### config.mk
export PLATFORM = asap7
export DESIGN_NAME = mem_wb_stage
export DESIGN_NICKNAME = d
export VERILOG_FILES = /design/src/rtl/mem_wb_stage_pkg.sv /design/src/rtl/mem_wb_stage_skid_buf.sv /design/src/rtl/mem_wb_stage.sv
export SDC_FILE = /design/constraint.sdc
export NUM_CORES = 1
export LEC_CHECK = 0
export BUFFER_PORTS_ARGS = -buffer_cell BUFx2_ASAP7_75t_R
export CAP_MARGIN = 25
export CORE_ASPECT_RATIO = 2
export CORE_MARGIN = 1
export CORE_UTILIZATION = 50
export CORNER = TC
export DETAILED_ROUTE_END_ITERATION = 10
export GPL_ROUTABILITY_DRIVEN = 0
export HOLD_SLACK_MARGIN = 2.0
export MAX_ROUTING_LAYER = M5
export PLACE_DENSITY = 0.79
export SYNTH_ARGS = -nofsm -noshare
export SYNTH_HDL_FRONTEND = slang
export SYNTH_HIERARCHICAL = 1
export SYNTH_MINIMUM_KEEP_SIZE = 0
export SYNTH_SLANG_ARGS = --single-unit
export TNS_END_PERCENT = 50
### constraint.sdc
# times in ps, capacitances in fF
create_clock -name clk_i -period 245 [get_ports clk_i]
set_input_delay 73.5 -clock clk_i [delete_from_list [all_inputs] [get_ports clk_i]]
set_output_delay 73.5 -clock clk_i [all_outputs]
set_load 2 [all_outputs]
### src/rtl/mem_wb_stage_pkg.sv
// Shared MEM/WB definitions: WB control bit positions, default widths and the
// pipeline entry layout reused by neighbouring pipeline stages.
package mem_wb_stage_pkg;

   // Bit positions inside the WB control bundle; bits above these are carried untouched.
   localparam int unsigned WB_REGWRITE = 0;
   localparam int unsigned WB_MEMTOREG = 1;

   // Default datapath widths for a 32-bit RISC-style core.
   localparam int unsigned DEF_DATA_W = 32;
   localparam int unsigned DEF_REG_AW = 5;
   localparam int unsigned DEF_WB_W   = 2;

   // Entry carried between MEM and WB at the default widths.
   typedef struct packed {
      logic [DEF_WB_W-1:0]   wb;
      logic [DEF_DATA_W-1:0] rdata;
      logic [DEF_DATA_W-1:0] alu;
      logic [DEF_REG_AW-1:0] rd;
   } mem_wb_entry_t;

   // Packed width of one entry for arbitrary parameterisation.
   function automatic int unsigned entry_width(input int unsigned data_w,
                                               input int unsigned reg_aw,
                                               input int unsigned wb_w);
      return wb_w + 2 * data_w + reg_aw;
   endfunction

endpackage

### src/rtl/mem_wb_stage_skid_buf.sv
// Generic valid/ready pipeline register with an optional second (skid) entry.
// With SKID_EN=1 ready_o is a pure register output, so the upstream never sees
// a combinational path from ready_i; the skid slot absorbs the one entry that
// arrives in the cycle the head stalls. With SKID_EN=0 it degrades to a single
// register whose ready_o follows ready_i combinationally.
module pipe_skid_buf #(
   parameter int unsigned W       = 8,
   parameter bit          SKID_EN = 1'b1
) (
   input  logic         clk_i,
   input  logic         rst_i,    // synchronous, active-low
   input  logic         flush_i,
   input  logic         valid_i,
   output logic         ready_o,
   input  logic [W-1:0] data_i,
   output logic         valid_o,
   input  logic         ready_i,
   output logic [W-1:0] data_o
);

   logic         head_v_q, head_v_d;
   logic         skid_v_q, skid_v_d;
   logic [W-1:0] head_q,   head_d;
   logic [W-1:0] skid_q,   skid_d;
   logic         accept;
   logic         pop;

   // Upstream ready: registered skid state, or pass-through stall in single-entry mode.
   always_comb begin
      if (SKID_EN) begin
         ready_o = ~skid_v_q;
      end else begin
         ready_o = ~head_v_q | ready_i;
      end
   end

   assign accept = valid_i & ready_o;
   assign pop    = head_v_q & ready_i;

   // Next-state: refill head from skid first (keeps FIFO order), else from input;
   // a stalled full head diverts the accepted input into the skid slot.
   always_comb begin
      head_v_d = head_v_q;
      skid_v_d = skid_v_q;
      head_d   = head_q;
      skid_d   = skid_q;
      if (flush_i) begin
         // Data registers keep stale contents; only the valid bits matter.
         head_v_d = 1'b0;
         skid_v_d = 1'b0;
      end else if (!head_v_q || pop) begin
         if (skid_v_q) begin
            head_v_d = 1'b1;
            head_d   = skid_q;
            skid_v_d = 1'b0;
         end else begin
            head_v_d = accept;
            if (accept) begin
               head_d = data_i;
            end
         end
      end else if (accept && SKID_EN) begin
         skid_v_d = 1'b1;
         skid_d   = data_i;
      end
   end

   // State registers; reset clears valids and data so outputs read as zero.
   always_ff @(posedge clk_i) begin
      if (!rst_i) begin
         head_v_q <= 1'b0;
         skid_v_q <= 1'b0;
         head_q   <= '0;
         skid_q   <= '0;
      end else begin
         head_v_q <= head_v_d;
         skid_v_q <= skid_v_d;
         head_q   <= head_d;
         skid_q   <= skid_d;
      end
   end

   assign valid_o = head_v_q;
   assign data_o  = head_q;

endmodule

### src/rtl/mem_wb_stage.sv
// MEM->WB pipeline stage. Buffers WB control, load data, ALU result and
// destination index behind a valid/ready handshake, then presents the head
// entry with a decoded register-write strobe and the pre-selected writeback
// value that both the register file and the forwarding unit consume.
module mem_wb_stage
   import mem_wb_stage_pkg::*;
#(
   parameter int unsigned DATA_W  = DEF_DATA_W,
   parameter int unsigned REG_AW  = DEF_REG_AW,
   parameter int unsigned WB_W    = DEF_WB_W,
   parameter bit          SKID_EN = 1'b1
) (
   input  logic              clk_i,
   input  logic              rst_i,      // synchronous, active-low
   input  logic              flush_i,
   input  logic              valid_i,
   output logic              ready_o,
   input  logic [WB_W-1:0]   WB_i,
   input  logic [DATA_W-1:0] ReadData_i,
   input  logic [DATA_W-1:0] ALU_i,
   input  logic [REG_AW-1:0] rd_i,
   output logic              valid_o,
   input  logic              ready_i,
   output logic [WB_W-1:0]   WB_o,
   output logic              MemtoReg_o,
   output logic              RegWrite_o,
   output logic [DATA_W-1:0] ReadData_o,
   output logic [DATA_W-1:0] ALU_o,
   output logic [REG_AW-1:0] rd_o,
   output logic [DATA_W-1:0] wb_data_o,
   output logic              fwd_en_o
);

   localparam int unsigned EntryW = entry_width(DATA_W, REG_AW, WB_W);

   logic [EntryW-1:0] in_entry;
   logic [EntryW-1:0] head_entry;

   assign in_entry = {WB_i, ReadData_i, ALU_i, rd_i};

   pipe_skid_buf #(
      .W       (EntryW),
      .SKID_EN (SKID_EN)
   ) u_buf (
      .clk_i   (clk_i),
      .rst_i   (rst_i),
      .flush_i (flush_i),
      .valid_i (valid_i),
      .ready_o (ready_o),
      .data_i  (in_entry),
      .valid_o (valid_o),
      .ready_i (ready_i),
      .data_o  (head_entry)
   );

   assign {WB_o, ReadData_o, ALU_o, rd_o} = head_entry;

   // Head decode: bubbles and x0 never write or forward; writeback value is
   // selected here so consumers see a single registered-source mux.
   always_comb begin
      MemtoReg_o = WB_o[WB_MEMTOREG];
      RegWrite_o = WB_o[WB_REGWRITE] & valid_o & (rd_o != '0);
      fwd_en_o   = RegWrite_o;
      wb_data_o  = MemtoReg_o ? ReadData_o : ALU_o;
   end

endmodule

### Word level (Yosys, flattened, before mapping)

Index checks and enable logic that the tools add are counted.

* muxes and demuxes: 4
* bitwise operators: 8
* reductions and logical operators: 8

Operators with widths (number)
* 2-to-1 mux 71 bit: 2
* 2-to-1 mux 32 bit: 1
* AND reduction 3 bit: 2
* nonzero test 5 bit: 1
* bitwise AND 1 bit: 4
* inverter 1 bit: 4
* OR reduction 3 bit: 1
* nonzero test 2 bit: 1
* OR reduction 2 bit: 1
* logical NOT 1 bit: 1
* logical OR 1 bit: 1
* 2-to-1 mux 1 bit: 1

* register bits: 144
* output and inout bits: 108
* logic and storage cells: 24

### Logic depth before layout (Yosys ltp)

Gate-level depths: netlist (run 1).

* word-level depth: 4
* depth in mapped cells: 7
* gate-level depth less buffers: 4

### Modules after synthesis

Netlist (run 1), hierarchy kept.

Modules (own cells, without submodules)
* pipe_skid_buf: instances 1, cells an instance 713, area an instance 93.312 um2, sequential area each 41.990 um2
* mem_wb_stage: instances 1, cells an instance 75, area an instance 7.319 um2, sequential area each 0.000 um2

### Least setup slack after synthesis (run 1)

Ideal clock, no wire load.

* kind: reg-to-reg
* start: reg u_buf.skid_v_q
* end: reg u_buf.skid_q[62]
* data arrival time: 243.7 ps
* required time: 224.9 ps
* setup slack: -18.8 ps
* cell stages (with the launch flop): 8
* path buffers: 3
* clock period less this slack: 263.8 ps
* cells stage by stage: DFFHQNx1 INVx2 OR5x1 BUFx3 BUFx4f BUFx6f NAND2x1 OA211x2

* longest elaborated chain between the ends: 3

Ends and longest elaborated chain
* start: declaration: RTL line mem_wb_stage_skid_buf.sv:22 `logic skid_v_q, skid_v_d;`
* start signal: assignment: RTL line mem_wb_stage_skid_buf.sv:77 `skid_v_q <= skid_v_d;`
* inverter 1 bit: RTL line mem_wb_stage_skid_buf.sv:31 `ready_o = ~skid_v_q;`
* bitwise AND 1 bit: RTL line mem_wb_stage_skid_buf.sv:37 `assign accept = valid_i & ready_o;`
* AND reduction 3 bit (no line)
* end signal: assignment: RTL line mem_wb_stage_skid_buf.sv:79 `skid_q <= skid_d;`
* end: declaration: RTL line mem_wb_stage_skid_buf.sv:24 `logic [W-1:0] skid_q, skid_d;`

Every way passes these cells.
A chain may end at the register's enable or synchronous reset.

### Worst setup path after layout (run 1)

* start: reg u_buf.head_q[70], in the netlist u_buf/data_o[70]
* end: out wb_data_o[17]

* longest elaborated chain between the ends: 1

Ends and longest elaborated chain
* start: declaration: RTL line mem_wb_stage_skid_buf.sv:23 `logic [W-1:0] head_q, head_d;`
* start signal: assignment: RTL line mem_wb_stage_skid_buf.sv:73 `head_q <= '0;`
* start signal: assignment: RTL line mem_wb_stage_skid_buf.sv:78 `head_q <= head_d;`
* 2-to-1 mux 32 bit: RTL line mem_wb_stage.sv:64 `wb_data_o = MemtoReg_o ? ReadData_o : ALU_o;`
* end: declaration: RTL line mem_wb_stage.sv:30 `output logic [DATA_W-1:0] wb_data_o,`

Every way passes these cells.

==> results of run 1 <==
==> sequential cells by signal (all words and copies together) (netlist names) <==
signal / count
u_buf/skid_q: 71
u_buf/skid_v_q: 1
u_buf/data_o: 71
u_buf/valid_o: 1
==> worst max-delay path: cells and delay by family, from the launching register on <==
kind,cells,cell delay [ps]
compound gates,1,27
buf+inv,4,92
flops,1,60
==> synthesized netlist by cell type (all sizes together) <==
cell	n	share of area [%]
DFFHQN	144	42
NAND2	143	12
OA211	143	17
INV	76	3.3
NOR2	72	6.3
OA21	71	7.2
BUF	70	5.9
AND2	32	2.8
AO21	32	3.2
OR5	2	0.23
AND3	1	0.087
AND4	1	0.10
AOI211	1	0.17
==> worst max-delay path by stage <==
stage	startpoint	end	slack [ps]	cells after the start
2_1_floorplan	u_buf/skid_v_q$_SDFFE_PP0P_	u_buf/skid_q[62]$_SDFFE_PN0P_	-12	7
3_3_place_gp	valid_i	u_buf/skid_q[24]$_SDFFE_PN0P_	-33	7
3_5_place_dp	valid_i	u_buf/skid_q[21]$_SDFFE_PN0P_	-38	7
4_1_cts	u_buf/data_o[70]$_SDFFE_PN0P_	wb_data_o[17]	-96	5
5_1_grt	u_buf/data_o[70]$_SDFFE_PN0P_	wb_data_o[16]	-106	5
6_report	u_buf/data_o[70]$_SDFFE_PN0P_	wb_data_o[17]	-94	5
==> cell families (layout without fill, tap and decap cells) <==
family	after synthesis	in the layout	synth area share, %
simple gates	251	251	21.9
compound gates	247	247	27.2
buf+inv	146	413	9.21
flops	144	144	41.7
==> power groups by stage <==
stage / clock network [uW] / logic [uW] / registers [uW]
6_report: 670 / 274 / 746
4_1_cts: 675 / 232 / 745
3_5_place_dp: 0 / 204 / 768
2_1_floorplan: 0 / 132 / 766
3_3_place_gp: 0 / 203 / 768
5_1_grt: 699 / 284 / 745
==> layout make-up <==
| type | instances | area share, % |
|---|---|---|
| multi-input cells | 498 | 36.5 |
| flip-flops and latches | 144 | 30.7 |
| clock buffers | 28 | 3.63 |
| repair buffers | 307 | 23.3 |
| inverters | 76 | 2.59 |
| well taps | 148 | 3.16 |
| clock inverters | 2 | 0.107 |
==> repair_timing <==
item	CTS	global route
gates cloned	2	13
setup endpoints to repair	153	231
pin swaps	2	42
setup buffers	40	27
resized for setup	105	73
==> per-layer routing <==
| layer | routed length [um] | up-vias |
|---|---|---|
| M1 | - | 3139 |
| M2 | 931 | 4064 |
| M3 | 1080 | 453 |
| M4 | 206 | 99 |
| M5 | 80 | 0 |
| M6 | 0 | 0 |
| M7 | 0 | - |
==> stage by stage <==
step           std cells  utilization (%)  hold slack, ps  setup slack, ps
2_1_floorplan        788                -            74.4            -12.1
3_3_place_gp        1092             59.1            75.6            -33.3
4_1_cts             1164             64.5            18.0            -95.7
3_5_place_dp        1092             59.1            75.3            -38.2
5_1_grt             1203             68.5            14.4             -106
6_report            1203             68.5            20.5            -93.9
==> results.toml, run 1 <==
[layout]
final_cell_mix = "BUFx3, DFFHQNx1, NAND2x1, OA211x2, BUFx2"
seqCellArea_um2 = 42.0
fill_cells = 987
antennaDiodeCount = 0
drive_gt1_share_pct = 59.8
final_common_cell = "BUFx3"
design_area_um2 = 137
fin_nets = 1120
syn_to_final_growth_pct = 35.8
multi_input_area_um2 = 49.8

[clocking]
clock_latency_ps = 86
cts_tree = "done"
cts-root-buf = "BUFx4"
htree_levels = 4
cts_buffer_depth = 2
cts_inserted_buffers = 17
clkSinkCount = 144
ctsHoldBuffers = 0
clk_pin_slew_ps = 15

[sta]
finalWorstSetupSlack_ps = -93.9
fin_worst_skew_ps = 6.86
min_period_over_period_pct = 138
max_slew_margin_pct = 61.8
tns_ps = -5491
tightest_slew_ps = 122
hold_violations = 0
drv_slew = 0
fmax_mhz = 2950
grt_setup_unrepaired = "true"
min_period_ps = 339
setup_viol = 181

[die]
die_area_um2 = 265
chipWidth_um = 12.0
die_h_um = 22.1
coreArea_um2 = 200
rows = 74
ios = 184
start_util_pct = 50.4

[synthesis]
synth_nets = 864
yosys_warnings = 33
yosysUniqueCellTypes = 18
syn_inst = 788
seq_area_frac_synth_pct = 41.7
synth-seq-cells = 144
syn_avg_cell_area_um2 = 0.128
synth_area_um2 = 101

[critical_path]
slowest_delay_ps = 60
arrival_ps = 265
regToRegSetupSlack_ps = -38
path_cells = "INVx3 > INVx2 > BUFx3 > AO21x2 > BUFx2"
reg2reg_depth = 9
path_max_fanout = 9
required_ps = 172
cp_slowest_cell = "DFFHQNx1"
endpoint_kind = "primary output"
worstSetupPathType = "reg -> out"
r2r-start = "u_buf/skid_v_q$_SDFFE_PP0P_"
reg2reg_to = "u_buf/data_o[35]$_SDFFE_PN0P_"
cp-start-kind = "flop"

[place]
io_buffers = 183
dp_hpwl_um = 1480
dpl_cell_area_um2 = 118

[pwr]
vdd_drop_max_mv = 5.66
seq_power_share_pct = 44.1
net-switching-power_uw = 393
combPwrFrac_pct = 16.2
swShare_pct = 23.3
cellPowerDensity_nw_per_um2 = 12400
power_leakage_uw = 0.160
p_clk_share_pct = 39.7
power.total_uw = 1690
p_int_uw = 1300

[status]
status = "finished, violations left"
violations = "negative setup slack"

[run]
max-cap-violations = 0

[global_route]
grtUsageTotal_pct = 12.9
busiest_layer = "M2"
grt_pass1_wl_um = 3430
grt_pass1_vias = 7297
grt_util_m2_pct = 22.6
m4_usage_pct = 3.87
grt_max_degree = 143
grt.m3_usage_pct = 18.8
overflow = 0

[detailed_routing]
via_count = 7755
drtIter0Drc = 216
drtAntennaViolNets = 0
viasPerCell = 6.45
routedWlPerCell_um = 1.91
wl_um = 2290
drc = 0
drtPass1Iterations = 4

[min_path]
min-delay-start = "ReadData_i[23]"
hold_depth = 2
worstHoldEndpoint = "u_buf/skid_q[60]$_SDFFE_PN0P_"
min_path_type = "in -> reg"
Power figures use the tool's default switching activity.
==> run 2: changes to the inputs <==
--- a/config.mk
+++ b/config.mk
@@ -7,15 +7,17 @@
 export LEC_CHECK = 0
 export BUFFER_PORTS_ARGS = -buffer_cell BUFx2_ASAP7_75t_R
 export CAP_MARGIN = 25
+export CELL_PAD_IN_SITES_DETAIL_PLACEMENT = 1
+export CELL_PAD_IN_SITES_GLOBAL_PLACEMENT = 2
 export CORE_ASPECT_RATIO = 2
 export CORE_MARGIN = 1
-export CORE_UTILIZATION = 50
+export CORE_UTILIZATION = 31
 export CORNER = TC
 export DETAILED_ROUTE_END_ITERATION = 10
 export GPL_ROUTABILITY_DRIVEN = 0
 export HOLD_SLACK_MARGIN = 2.0
 export MAX_ROUTING_LAYER = M5
-export PLACE_DENSITY = 0.79
+export PLACE_DENSITY_LB_ADDON = 0.1
 export SYNTH_ARGS = -nofsm -noshare
 export SYNTH_HDL_FRONTEND = slang
 export SYNTH_HIERARCHICAL = 1
==> run 2 against run 1 <==
Net effect:
- the run still ends with negative setup slack unresolved
- wire length up 18%
- critical path depth unchanged
- cell count up 3.9%
- combinational power down 6%
- critical endpoint is now wb_data_o[6]
- largest power group is now clock
- maximum frequency up 1.3%
- utilization down 24 points
- critical path type unchanged
- highest routed layer unchanged
- total power up 16%
- register-to-register slack better by 13 ps
- global-route usage down 3.1 points
- sequential share of layout area down 1.1 points
==> results.toml, run 2 (same netlist as run 1, synthesis figures left out) <==
[clocking]
clk_pin_slew_ps = 14
cts-root-buf = "BUFx8"
cts_tree = "done"
clock_latency_ps = 79
htree_levels = 4
cts_inserted_buffers = 17
cts_buffer_depth = 2
clkSinkCount = 144
ctsHoldBuffers = 0

[critical_path]
arrival_ps = 261
slowest_delay_ps = 57
endpoint_kind = "primary output"
cp-start-kind = "flop"
r2r-start = "u_buf/skid_v_q$_SDFFE_PP0P_"
reg2reg_depth = 7
path_max_fanout = 13
reg2reg_to = "u_buf/skid_q[26]$_SDFFE_PN0P_"
crit_buf_inv = 3
cp_slowest_cell = "DFFHQNx1"
regToRegSetupSlack_ps = -26
worstSetupPathType = "reg -> out"
path_cells = "INVx2 > BUFx6f > AND2x2 > AO21x2 > BUFx2"
critPathTopFamily = "buffers and inverters"
required_ps = 172

[layout]
multi_input_area_um2 = 51.3
fin_nets = 1125
final_common_cell = "DFFHQNx1"
post-route-util_pct = 44.0
antennaDiodeCount = 0
seqCellArea_um2 = 42.0
drive_gt1_share_pct = 62.4
final_cell_mix = "DFFHQNx1, OA211x2, BUFx3, NAND2x1, BUFx2"
syn_to_final_growth_pct = 40.8
fill_cells = 2048

[die]
die_area_um2 = 405
die_h_um = 27.5
chipWidth_um = 14.7
start_util_pct = 31.2
coreArea_um2 = 322
ios = 184
rows = 94

[detailed_routing]
wl_m3_um = 1270
routedWlPerCell_um = 2.16
wl_um = 2700
drtAntennaViolNets = 0
wirelength_m2_um = 1120
viasPerCell = 6.21
drtIter0Drc = 167
drtPass1Iterations = 4
via_count = 7763
drc = 0
dr_wl_m4_um = 227

[sta]
max_slew_margin_pct = 68.2
grt_setup_unrepaired = "true"
drv_slew = 0
setup_viol = 226
fmax_mhz = 2990
hold_violations = 0
fin_worst_skew_ps = 6.79
min_period_over_period_pct = 137
hold_ws_ps = 24.2
tightest_slew_ps = 102
finalWorstSetupSlack_ps = -89.7
min_period_ps = 335

[global_route]
overflow = 0
grt_pass1_wl_um = 3830
grtUsageTotal_pct = 9.76
grt_pass1_vias = 7514
grt_max_degree = 143

[place]
dp_hpwl_um = 1730
io_buffers = 183

[pwr]
cellPowerDensity_nw_per_um2 = 13800
power_leakage_uw = 0.169
vdd_drop_max_mv = 5.80

[min_path]
min_path_type = "in -> reg"
hold_depth = 2
min-delay-start = "ALU_i[3]"
worstHoldEndpoint = "u_buf/skid_q[8]$_SDFFE_PN0P_"

[status]
violations = "negative setup slack"
status = "finished, violations left"

[run]
max-cap-violations = 0
==> run 2: changes by cell type in the layout (fill, tap and decap cells not counted), sizes merged <==
cell  change
BUF       +4
INV       +3
==> run 2: timing repair <==
| action | in CTS | in global routing |
|---|---|---|
| cloned | 0 | 18 |
| setup buffers | 22 | 38 |
| endpoints found under the setup margin | 123 | 250 |
| resized for setup | 92 | 97 |
| pin swaps | 1 | 42 |
==> run 2: how the worst max path moves through the flow <==
stage,from,end,depth (start not counted)
floorplan,u_buf/skid_v_q$_SDFFE_PP0P_,u_buf/skid_q[62]$_SDFFE_PN0P_,7
global placement,valid_i,u_buf/skid_q[15]$_SDFFE_PN0P_,7
detailed placement,valid_i,u_buf/skid_q[18]$_SDFFE_PN0P_,7
CTS,u_buf/data_o[70]$_SDFFE_PN0P_,wb_data_o[8],5
global route,u_buf/data_o[70]$_SDFFE_PN0P_,wb_data_o[5],5
finish,u_buf/data_o[70]$_SDFFE_PN0P_,wb_data_o[6],5
==> run 2: area by class of cell <==
type | instances | area share (%)
clock buffer | 27 | 5.13
timing repair buffer | 312 | 22.4
sequential | 144 | 29.6
tap | 188 | 3.87
clock inverter | 5 | 0.257
inverter | 76 | 2.49
multi-input combinational | 498 | 36.2
==> run 2: per-stage QoR <==
| stage | power [uW] | instance area (um2) | setup TNS, ps | instances | worst slack (ps) |
|---|---|---|---|---|---|
| floorplan | 898 | 101 | -950 | 788 | -12.1 |
| global placement | 981 | 120 | -2995 | 1142 | -31.1 |
| detailed placement | 981 | 120 | -3166 | 1142 | -32.9 |
| CTS | 1940 | 132 | -3650 | 1196 | -93.7 |
| global route | 2000 | 142 | -7504 | 1250 | -99.6 |
| finish | 1950 | 142 | -5225 | 1250 | -89.7 |
==> run 2: layer usage <==
layer	GRT usage, %	vias to the layer above	share of wire [%]
M7	-	-	0
M6	-	0	0
M5	2.26	0	2.9
M4	3.73	76	8.4
M3	14.0	298	47
M2	17.0	4238	42
M1	-	3151	-
==> run 2: report_power, final <==
part           internal, uW  switching [uW]  leakage (uW)
Combinational           147             111         0.125
Clock                   629             317        0.0117
Sequential              733            16.8        0.0318
==> run 3: changes to the inputs <==
--- a/config.mk
+++ b/config.mk
@@ -20,7 +20,5 @@
 export PLACE_DENSITY_LB_ADDON = 0.1
 export SYNTH_ARGS = -nofsm -noshare
 export SYNTH_HDL_FRONTEND = slang
-export SYNTH_HIERARCHICAL = 1
-export SYNTH_MINIMUM_KEEP_SIZE = 0
 export SYNTH_SLANG_ARGS = --single-unit
 export TNS_END_PERCENT = 50
==> run 3 against run 2 <==
Net effect:
- the run still ends with negative setup slack unresolved
- global-route usage is 0.37 points higher
- highest routed layer unchanged
- worst hold slack better by 1.5 ps
- non-clock buffer count rose by 3
- synthesized cell count rose by 0.13%
- total power increased by 7.8%
- wire length up 5.7%
==> results.toml, run 3 <==
[detailed_routing]
drtPass1Iterations = 3
viasPerCell = 6.30
via_count = 7878
wl_um = 2850
drtIter0Drc = 153
drc = 0
routedWlPerCell_um = 2.28
drtAntennaViolNets = 0

[critical_path]
cp-start-kind = "flop"
reg2reg_to = "u_buf.data_o[38]$_SDFFE_PN0P_"
cp_slowest_cell = "DFFHQNx2"
reg2reg_depth = 8
worstSetupPathType = "reg -> out"
endpoint_kind = "primary output"
arrival_ps = 261
path_cells = "BUFx6f > BUFx6f > BUFx12f > NAND2x2 > OA21x2 > BUFx6f"
path_max_fanout = 8
r2r-start = "u_buf.skid_v_q$_SDFFE_PP0P_"
slowest_delay_ps = 59
required_ps = 172
regToRegSetupSlack_ps = -36
cp_common_cell = "BUFx6f"

[global_route]
grt_pass1_vias = 7525
grtUsageTotal_pct = 10.1
grt_pass1_wl_um = 3950
grt_max_degree = 143
overflow = 0

[layout]
drive_gt1_share_pct = 60.5
antennaDiodeCount = 0
final_cell_mix = "NAND2x1, OA211x2, DFFHQNx1, BUFx3, OA21x2"
finalNonFillerCells = 1251
syn_to_final_growth_pct = 44.9
final_common_cell = "NAND2x1"
fin_nets = 1128

[synthesis]
synth_area_um2 = 100
synth_top_area_cell = "DFFHQNx1"
synth_area_leaders = "DFFHQNx1, OA211x2, NAND2x1"
synth-seq-cells = 144
syn_inst = 789
yosys.cell_count.top_type = "NAND2x1"
synth_ff_type = "DFFHQNx1"
synth_top_area_share_pct = 41.9
ys_top_cells_by_count = "NAND2x1, DFFHQNx1, OA211x2, OA21x2, INVx1"
yosys_warnings = 1
synth_nets = 865
async_flop_share_pct = 0
yosysUniqueCellTypes = 16
seq_area_frac_synth_pct = 41.9
syn_avg_cell_area_um2 = 0.127

[sta]
setup_viol = 245
tightest_slew_ps = 149
fmax_mhz = 2990
drv_slew = 0
finalWorstSetupSlack_ps = -89.1
hold_violations = 0
grt_setup_unrepaired = "true"
fin_worst_skew_ps = 6.24
min_period_over_period_pct = 136
min_period_ps = 334
tns_ps = -5756
max_slew_margin_pct = 53.5

[clocking]
cts_buffer_depth = 2
clk_pin_slew_ps = 13
clkSinkCount = 144
htree_levels = 4
ctsHoldBuffers = 0
cts-root-buf = "BUFx8"
cts_inserted_buffers = 17
cts_tree = "done"
clock_latency_ps = 80

[die]
coreArea_um2 = 317
die_h_um = 27.4
die_area_um2 = 404
rows = 93
chipWidth_um = 14.7
ios = 184
start_util_pct = 31.6

[place]
dp_cells = 1133
io_buffers = 183
dp_hpwl_um = 1890

[pwr]
cellPowerDensity_nw_per_um2 = 14500
power_leakage_uw = 0.169
vdd_drop_max_mv = 6.73

[min_path]
hold_depth = 2
min-delay-start = "ReadData_i[24]"
min_path_type = "in -> reg"
worstHoldEndpoint = "u_buf.skid_q[61]$_SDFFE_PN0P_"

[status]
status = "finished, violations left"
violations = "negative setup slack"

[run]
max-cap-violations = 0
## run 3: kinds of logic (layout without fill, tap and decap cells)
kind of cell           after synthesis  count (layout)  share of synthesized area (%)
AO/OA/AOI/OAI                      247             247                           27.3
buffers and inverters              147             423                           8.83
flip-flops                         144             144                           41.9
AND/OR/NAND/NOR                    251             251                           22.0
## run 3: worst max path at each step
stage / end / slack [ps] / cells past startpoint / from
floorplan: u_buf.skid_q[40]$_SDFFE_PN0P_ / -15 / 7 / u_buf.skid_v_q$_SDFFE_PP0P_
global placement: u_buf.skid_q[61]$_SDFFE_PN0P_ / -28 / 7 / valid_i
global route: wb_data_o[24] / -97 / 5 / u_buf.data_o[70]$_SDFFE_PN0P_
CTS: wb_data_o[31] / -92 / 4 / u_buf.data_o[70]$_SDFFE_PN0P_
finish: wb_data_o[8] / -89 / 6 / u_buf.data_o[70]$_SDFFE_PN0P_
detailed placement: u_buf.skid_q[53]$_SDFFE_PN0P_ / -32 / 7 / valid_i
## run 3: timing repair
| item | in CTS | in global routing |
|---|---|---|
| setup buffers | 21 | 50 |
| resized for setup | 95 | 146 |
| setup endpoints to repair | 154 | 242 |
| pin swaps | 2 | 52 |
| gates cloned | 0 | 20 |
## run 3: per-layer routing
layer	global-route usage [%]	routed length (um)	part of all wire, %	vias to the layer above
M7	-	0	0	-
M6	-	0	0	0
M5	2.63	91	3.2	0
M4	3.25	224	7.9	76
M3	15.2	1430	50	350
M2	17.1	1110	39	4295
M1	-	-	-	3157
## run 3: where the power goes
part / total, uW / switching [uW] / internal [uW]
combinational: 318 / 131 / 187
clock: 1030 / 318 / 713
sequential: 755 / 22.3 / 733
total: 2100 / 472 / 1630
## run 3: area by class of cell
type,instances,area [um2]
clock buffers,30,8.27
clock inverters,2,0.146
fillers,2018,172
inverters,76,3.53
multi-input cells,498,51.6
flip-flops and latches,144,42.0
well taps,186,5.42
repair buffers,315,34.4
## run 3: through the flow
stage	util, %	total power [uW]	hold WS [ps]	instance area [um2]	setup WS [ps]
floorplan	-	914	74.5	100	-15.2
global placement	37.7	1000	76.0	120	-28.4
detailed placement	37.7	1010	75.4	120	-32.4
CTS	41.5	2050	20.9	132	-92.1
global route	45.8	2150	23.1	145	-97.3
finish	45.8	2100	25.7	145	-89.1
## run 3: critical path, delay by kind of cell (launching register included)
| family | cells | cell delay (ps) |
|---|---|---|
| flops | 1 | 59 |
| compound gates | 1 | 25 |
| simple gates | 1 | 9 |
| buf+inv | 4 | 88 |
